### src/rtl/cache_fill_fsm_pkg.sv
// Shared definitions for the cache line fill controller: state encoding,
// default geometry and word/line offset widths.
package cache_fill_fsm_pkg;

    localparam int ADDR_W_DFLT     = 16;
    localparam int LINE_WORDS_DFLT = 8;
    localparam int WORD_W          = 16;
    localparam int WORD_OFF_W      = 1;   // byte offset inside a 16-bit word

    typedef enum logic {
        ST_IDLE = 1'b0,
        ST_FILL = 1'b1
    } fill_state_e;

    // Byte-offset width of a whole line: word index bits plus byte-in-word bit.
    function automatic int line_off_w(input int line_words);
        return $clog2(line_words) + WORD_OFF_W;
    endfunction

endpackage

### src/rtl/cache_fill_fsm_fill_counter.sv
// Enable/clear up-counter that saturates at MAX; clear has priority over enable.
module fill_counter #(
    parameter int W   = 3,
    parameter int MAX = 7
) (
    input  logic         clk,
    input  logic         rst_n,
    input  logic         clr,
    input  logic         en,
    output logic [W-1:0] cnt
);

    logic [W-1:0] cnt_q, cnt_d;

    always_comb begin
        cnt_d = cnt_q;
        if (clr) begin
            cnt_d = '0;
        end else if (en && (cnt_q != W'(MAX))) begin
            cnt_d = cnt_q + 1'b1;
        end
    end

    always_ff @(posedge clk or negedge rst_n) begin
        if (!rst_n) begin
            cnt_q <= '0;
        end else begin
            cnt_q <= cnt_d;
        end
    end

    assign cnt = cnt_q;

endmodule

### src/rtl/cache_fill_fsm.sv
// Cache miss line-fill controller: issues one read per word of the line and
// writes returned words (arriving in order, any latency) into the data array.
module cache_fill_fsm
    import cache_fill_fsm_pkg::*;
#(
    parameter int ADDR_W     = ADDR_W_DFLT,
    parameter int LINE_WORDS = LINE_WORDS_DFLT,
    localparam int IDX_W     = $clog2(LINE_WORDS)
) (
    input  logic              clk,
    input  logic              rst_n,
    input  logic              miss_detected,
    input  logic [ADDR_W-1:0] miss_address,
    input  logic              memory_data_valid,
    input  logic [WORD_W-1:0] memory_data,
    output logic              fsm_busy,
    output logic              memory_en,
    output logic [ADDR_W-1:0] memory_address,
    output logic              write_data_array,
    output logic [IDX_W-1:0]  word_sel,
    output logic              write_tag_array,
    output logic [WORD_W-1:0] fill_data
);

    localparam int OFF_W  = line_off_w(LINE_WORDS);
    localparam int BASE_W = ADDR_W - OFF_W;
    // One extra bit lets the request counter park at LINE_WORDS, marking
    // "all requests issued" without wrapping back to word 0.
    localparam int REQ_W  = IDX_W + 1;

    fill_state_e       state_q, state_d;
    logic [BASE_W-1:0] base_q, base_d;
    logic [REQ_W-1:0]  req_cnt;
    logic [IDX_W-1:0]  rcv_cnt;
    logic              cnt_clr;
    logic              req_en;
    logic              busy;
    logic              unused_low_addr;

    assign unused_low_addr = ^miss_address[OFF_W-1:0];

    fill_counter #(.W(REQ_W), .MAX(LINE_WORDS)) u_req_cnt (
        .clk   (clk),
        .rst_n (rst_n),
        .clr   (cnt_clr),
        .en    (req_en),
        .cnt   (req_cnt)
    );

    fill_counter #(.W(IDX_W), .MAX(LINE_WORDS - 1)) u_rcv_cnt (
        .clk   (clk),
        .rst_n (rst_n),
        .clr   (cnt_clr),
        .en    (write_data_array),
        .cnt   (rcv_cnt)
    );

    always_comb begin
        state_d          = state_q;
        base_d           = base_q;
        busy             = 1'b0;
        memory_en        = 1'b0;
        memory_address   = '0;
        write_data_array = 1'b0;
        word_sel         = '0;
        write_tag_array  = 1'b0;
        req_en           = 1'b0;
        cnt_clr          = 1'b0;

        unique case (state_q)
            ST_IDLE: begin
                // Counters sit at zero so every fill starts from word 0.
                cnt_clr = 1'b1;
                if (miss_detected) begin
                    busy    = 1'b1;
                    state_d = ST_FILL;
                    base_d  = miss_address[ADDR_W-1:OFF_W];
                end
            end
            ST_FILL: begin
                busy = 1'b1;
                if (req_cnt != REQ_W'(LINE_WORDS)) begin
                    memory_en      = 1'b1;
                    memory_address = {base_q, req_cnt[IDX_W-1:0], 1'b0};
                    req_en         = 1'b1;
                end
                if (memory_data_valid) begin
                    write_data_array = 1'b1;
                    word_sel         = rcv_cnt;
                    if (rcv_cnt == IDX_W'(LINE_WORDS - 1)) begin
                        write_tag_array = 1'b1;
                        cnt_clr         = 1'b1;
                        state_d         = ST_IDLE;
                    end
                end
            end
            default: state_d = ST_IDLE;
        endcase
    end

    always_ff @(posedge clk or negedge rst_n) begin
        if (!rst_n) begin
            state_q <= ST_IDLE;
            base_q  <= '0;
        end else begin
            state_q <= state_d;
            base_q  <= base_d;
        end
    end

    // Busy is combinational from miss_detected in IDLE, so hold it low in reset.
    assign fsm_busy  = busy & rst_n;
    assign fill_data = memory_data;

endmodule

### config.mk
export PLATFORM = ihp-sg13g2
export DESIGN_NAME = cache_fill_fsm
export DESIGN_NICKNAME = d
export VERILOG_FILES = /design/src/rtl/cache_fill_fsm_pkg.sv /design/src/rtl/cache_fill_fsm_fill_counter.sv /design/src/rtl/cache_fill_fsm.sv
export SDC_FILE = /design/constraint.sdc
export NUM_CORES = 1
export LEC_CHECK = 0
export ABC_CLOCK_PERIOD_IN_PS = 2100
export BUFFER_PORTS_ARGS = -buffer_cell sg13g2_buf_2
export CAP_MARGIN = 20
export CORE_MARGIN = 25
export CORE_UTILIZATION = 47
export CTS_CLUSTER_DIAMETER = 40
export DETAILED_ROUTE_END_ITERATION = 10
export PLACE_DENSITY = 0.86
export SYNTH_ARGS = -nofsm -noshare
export SYNTH_HDL_FRONTEND = slang
export SYNTH_HIERARCHICAL = 1
export SYNTH_SLANG_ARGS = --single-unit
export TNS_END_PERCENT = 30
### constraint.sdc
create_clock -name clk -period 2.1 [get_ports clk]
set_clock_uncertainty 0.1 [all_clocks]
set_input_delay 0.42 -clock clk [delete_from_list [all_inputs] [get_ports clk]]
set_output_delay 0.42 -clock clk [all_outputs]
set_load 0.01 [all_outputs]
==> results of run 1 <==
==> state kept, by name, indices dropped and copies added, names as in the netlist <==
signal,count
u_req_cnt/cnt,4
state_q,1
u_rcv_cnt/cnt,3
base_q,12
==> logic make-up after synthesis <==
family	share of synthesized area, %
AO/OA/AOI/OAI	2.48
XOR/XNOR	3.05
buffers and inverters	10.1
flip-flops	51.5
multiplexers	11.6
other	0.381
AND/OR/NAND/NOR	20.9
==> critical path, cell delays in order, from the launching register on <==
cell,delay [ns]
dfrbpq_1,0.28
inv_1,0.07
a21oi_2,0.11
buf_1,0.15
buf_1,0.17
and2_1,0.12
buf_2,0.08
==> per-stage QoR <==
stage	power, W	util (%)	cell area [um^2]
after floorplan	0.00124	-	1900
after global placement	0.00144	55.5	2110
after detailed placement	0.00147	55.5	2110
after CTS	0.00159	56.7	2160
after global routing	0.00167	56.7	2160
final	0.00157	56.7	2160
==> power breakdown <==
group | switching, W | internal, W
registers | 0.000103 | 0.000771
clock network | 0.0000705 | 0.0000473
logic | 0.000262 | 0.000315
total | 0.000436 | 0.00113
==> final cells by class <==
cell class                 instances  area share (%)
sequential                        20            45.4
inverter                           4            1.01
clock buffer                       5            2.10
timing repair buffer              43            17.6
multi-input combinational         62            33.6
tie                                1           0.336
==> worst paths after layout <==
check                      slack (ns)  cells after the start       from            endpoint
min in group asynchronous        0.35                      1      rst_n           base_q[6]
hold / removal                   0.22                      1  base_q[9]           base_q[9]
setup / recovery                 0.42                      6    state_q  memory_address[11]
setup reg to reg                 0.99                      3    state_q           base_q[6]
max in group asynchronous        1.26                      2      rst_n           base_q[2]
hold reg to reg                  0.22                      1  base_q[9]           base_q[9]
==> routing by layer <==
layer	vias up	global-route usage [%]	share of wire, %
Metal5	-	0	0
Metal4	0	0.0751	0.77
Metal3	8	5.53	38
Metal2	323	11.9	62
Metal1	403	-	-
==> placed cells by master (no fill, tap or decap), types with 4 or more instances in the layout <==
cell type and count:
and2_1 18, buf_1 6, buf_2 42, dfrbpq_1 20, inv_1 4, mux2_1 10, nor2_1 7
==> results.cfg, run 1 <==
[die]
dieWidth_um = 114
initial_utilization_pct = 50.0
io-pin-count = 75
n_tap_cell = 0
core_mm2 = 0.00380
rows = 16
fp.dieH_um = 114
die_area_mm2 = 0.0129

[setup_path]
end_kind = output port
path_class = flip-flop to output port
crit_path_start_kind = flip-flop
arrival_ns = 1.16
cp.required_ns = 1.58
crit_fanout = 8

[synth]
syn_inst = 106
syn-cell-area_mm2 = 0.00190
synth.most_common_cell = dfrbpq_1
synth_top_area_cell = dfrbpq_1
synthTopCellsByCount = dfrbpq_1, and2_1, buf_1
synthesis.nets = 142
synth_top_area_share_pct = 51.5
ys.flop_type = dfrbpq_1
ys_warn_count = 5
ys_ff_latch = 20
avgSynthCellArea_um2 = 18.0
synthTopCellsByArea = dfrbpq_1, mux2_1, and2_1
synth_cell_types = 24
yosysSeqAreaShare_pct = 51.5

[global_routing]
grt_start_max_net_pins = 9
grt.total_usage_pct = 4.17
overflow = 0
grt_pass1_wl_mm = 5.49
grt_antenna_before_repair = 0
grt_pass1_vias = 765

[timing]
fin_crit_ns = 1.68
finalHoldViolations = 0
rsz0062_at_grt = no
slew_violations = 0
maxSlewHeadroom_pct = 90.8
setup_tns_ns = 0
fin_crit_sh_pct = 79.8
worstMarginPinSlew_ns = 0.231
layout_setup_ws_ns = 0.424
setup_violations = 0
fmax_mhz = 597
drv_fanout = 0
fin_hold_ws_ns = 0.222

[power]
p_per_area_mw_per_mm2 = 727
peakVddDrop_v = 0.00272
leakage_nw = 113

[route]
vias = 734
metal2Wirelength_mm = 2.32
routed_wl_mm = 3.75
drt-initial-drc-count = 43
drcViolationCount = 0
routedWlPerCell_um = 27.8
routed_via_density = 5.44
ant_nets = 0
dr.pass1.iters = 4
wl_metal3_mm = 1.41
wl_metal4_um = 29

[placed_design]
place_congestion = 0.524
post-place-cells = 130
io_buffers = 37
dp_hpwl_mm = 3.19
pre_cts_ws_ns = 0.557

[clock_tree]
numCtsBuffers = 5
htreeDepth = 2
cts_setup_buffers = 0
post_cts_resize_count = 0
holdBufCountCts = 0
path_clk_slew_ns = 0.05
max-clock-path-buffers = 2
clk_latency_ns = 0.17
cts_tree = done
cts_sinks = 20
cts_root_buf = buf_2

[layout]
stdcell_count = 135
fillers = 224
final_nets = 173
drive_gt1_share_pct = 37.8
diodes = 0
syn2layout_area_growth_pct = 13.3
multiInputGateArea_um2 = 724
final-seq-area_um2 = 980

[worst_hold_path]
hp-class = flip-flop to flip-flop

[run]
maxCapViolCount = 0

[run_status]
outcome = complete, no violations
(Power assumes the default switching activity.)
==> run 2, diff against run 1 <==
--- a/config.mk
+++ b/config.mk
@@ -5,14 +5,14 @@
 export SDC_FILE = /design/constraint.sdc
 export NUM_CORES = 1
 export LEC_CHECK = 0
-export ABC_CLOCK_PERIOD_IN_PS = 2100
+export ABC_CLOCK_PERIOD_IN_PS = 1600
 export BUFFER_PORTS_ARGS = -buffer_cell sg13g2_buf_2
 export CAP_MARGIN = 20
 export CORE_MARGIN = 25
-export CORE_UTILIZATION = 47
+export CORE_UTILIZATION = 44
 export CTS_CLUSTER_DIAMETER = 40
 export DETAILED_ROUTE_END_ITERATION = 10
-export PLACE_DENSITY = 0.86
+export PLACE_DENSITY = 0.81
 export SYNTH_ARGS = -nofsm -noshare
 export SYNTH_HDL_FRONTEND = slang
 export SYNTH_HIERARCHICAL = 1
==> constraint.sdc (replaced) <==
create_clock -name clk -period 1.6 [get_ports clk]
set_clock_uncertainty 0.1 [all_clocks]
set_input_delay 0.32 -clock clk [delete_from_list [all_inputs] [get_ports clk]]
set_output_delay 0.32 -clock clk [all_outputs]
set_load 0.01 [all_outputs]
==> run 2 against run 1 <==
Against the previous run:
- first-iteration DRC count up 30%
- worst setup slack worse by 0.28 ns
- combinational power rose by 32%
- core utilization decreased by 5.2 points
- clock power grew 36%
- routed wire length up 12%
- largest power group unchanged
- via count rose by 8.6%
- largest cell class unchanged
- non-clock buffer count stayed put
- clock-buffer cell count unchanged
==> results.cfg, run 2 (synthesis gave the netlist of run 1 again) <==
[clock_tree]
cts_root_buf = buf_2
holdBufCountCts = 0
cts_tree = done
numCtsBuffers = 5
max-clock-path-buffers = 2
htreeDepth = 2
clk_latency_ns = 0.18
path_clk_slew_ns = 0.06
cts_sinks = 20

[global_routing]
overflow = 0
grt_antenna_before_repair = 0
grt_pass1_wl_mm = 6.00
grt.total_usage_pct = 4.23
grt_start_max_net_pins = 9
grt_pass1_vias = 782

[power]
switching_share_pct = 28.0
pwr-share-clk_pct = 7.7
peakVddDrop_v = 0.00436
power_switching_w = 0.000581
p_per_area_mw_per_mm2 = 958
internal_power_w = 0.00149
power.total_w = 0.00207
power_frac_seq_pct = 55.6
pwr-share-comb_pct = 36.7
leakage_nw = 137

[layout]
drive_gt1_share_pct = 40.0
layout_common_cells = buf_2, dfrbpq_1, and2_1, mux2_1, nor2_1
final_nets = 173
multiInputGateArea_um2 = 724
diodes = 0
fin_area_mm2 = 0.00216
final-seq-area_um2 = 982
largest_register_ffs = 12
fillers = 249
final_common_cell = buf_2
syn2layout_area_growth_pct = 13.6
largest_register = base_q

[route]
metal2Wirelength_mm = 2.58
wl_metal4_um = 79
dr.pass1.iters = 4
drcViolationCount = 0
drt-initial-drc-count = 56
routed_via_density = 5.90
routed_wl_mm = 4.19
vias = 797
wl_metal3_mm = 1.52
routedWlPerCell_um = 31.0
ant_nets = 0

[placed_design]
placed_cell_area_mm2 = 0.00212
place_congestion = 0.490
io_buffers = 37
pre_cts_ws_ns = 0.318
dp_hpwl_mm = 3.51

[timing]
slew_violations = 0
fmax_mhz = 686
layout_setup_ws_ns = 0.143
worstMarginPinSlew_ns = 0.227
setup_tns_ns = 0
fin_crit_sh_pct = 91.1
setup_violations = 0
rsz0062_at_grt = no
finalHoldViolations = 0
drv_fanout = 0
fin_crit_ns = 1.46
fin_hold_ws_ns = 0.223
maxSlewHeadroom_pct = 90.9

[worst_hold_path]
hp-class = flip-flop to flip-flop
min_from = base_q[7]

[die]
initial_utilization_pct = 45.4
io-pin-count = 75
dieWidth_um = 116
rows = 17
core_mm2 = 0.00419
n_tap_cell = 0
fp.dieH_um = 116
die_area_mm2 = 0.0134

[setup_path]
crit_start = u_req_cnt/cnt[0]
end_kind = output port
crit_path_start_kind = flip-flop
r2r_start = u_req_cnt/cnt[0]
arrival_ns = 1.04
cp.required_ns = 1.18
r2r_setup_slack_ns = 0.58
crit_fanout = 8
path_class = flip-flop to output port

[run]
maxCapViolCount = 0

[run_status]
outcome = complete, no violations
## run 2: layout make-up
cell class | count | area share (%)
clock buffer | 5 | 2.10
inverter | 4 | 1.01
sequential | 20 | 45.4
tie | 1 | 0.336
timing repair buffer | 43 | 17.7
multi-input combinational | 62 | 33.5
## run 2: per-stage QoR
| step | instances | util, % |
|---|---|---|
| after floorplan | 106 | - |
| after global placement | 130 | 50.4 |
| after detailed placement | 130 | 50.4 |
| after CTS | 135 | 51.5 |
| after global routing | 135 | 51.6 |
| final | 135 | 51.6 |
## run 2: routing by layer
layer | up-vias | GRT usage (%) | part of all wire, %
Metal5 | - | 0 | 0
Metal4 | 0 | 0.0342 | 1.9
Metal3 | 19 | 5.56 | 36
Metal2 | 375 | 12.2 | 62
Metal1 | 403 | - | -
## run 2: path summary, 6_finish.rpt
path                                     end  depth (start not counted)
max                        memory_address[4]                          5
min                                base_q[7]                          1
max reg2reg                 u_req_cnt/cnt[3]                          5
min reg2reg                        base_q[7]                          1
max in group asynchronous         base_q[11]                          3
min in group asynchronous   u_rcv_cnt/cnt[1]                          1
## run 2: power by group through the flow
| stage | sequential (W) | clock [W] | combinational (W) |
|---|---|---|---|
| after floorplan | 0.00112 | 0 | 0.000510 |
| after global placement | 0.00115 | 0 | 0.000745 |
| after detailed placement | 0.00116 | 0 | 0.000775 |
| after CTS | 0.00115 | 0.000166 | 0.000780 |
| after global routing | 0.00117 | 0.000193 | 0.000837 |
| final | 0.00115 | 0.000160 | 0.000760 |
## run 2: critical path, cell delays in order (launching register included)
cell      delay (ns)
dfrbpq_1        0.26
nor2b_1         0.07
a21oi_2         0.13
buf_1           0.18
and2_1          0.12
buf_2           0.09
## run 2: what timing repair did
action	4_1_cts	5_1_grt
resized for setup	0	1
setup endpoints to repair	0	7
setup buffers	0	0
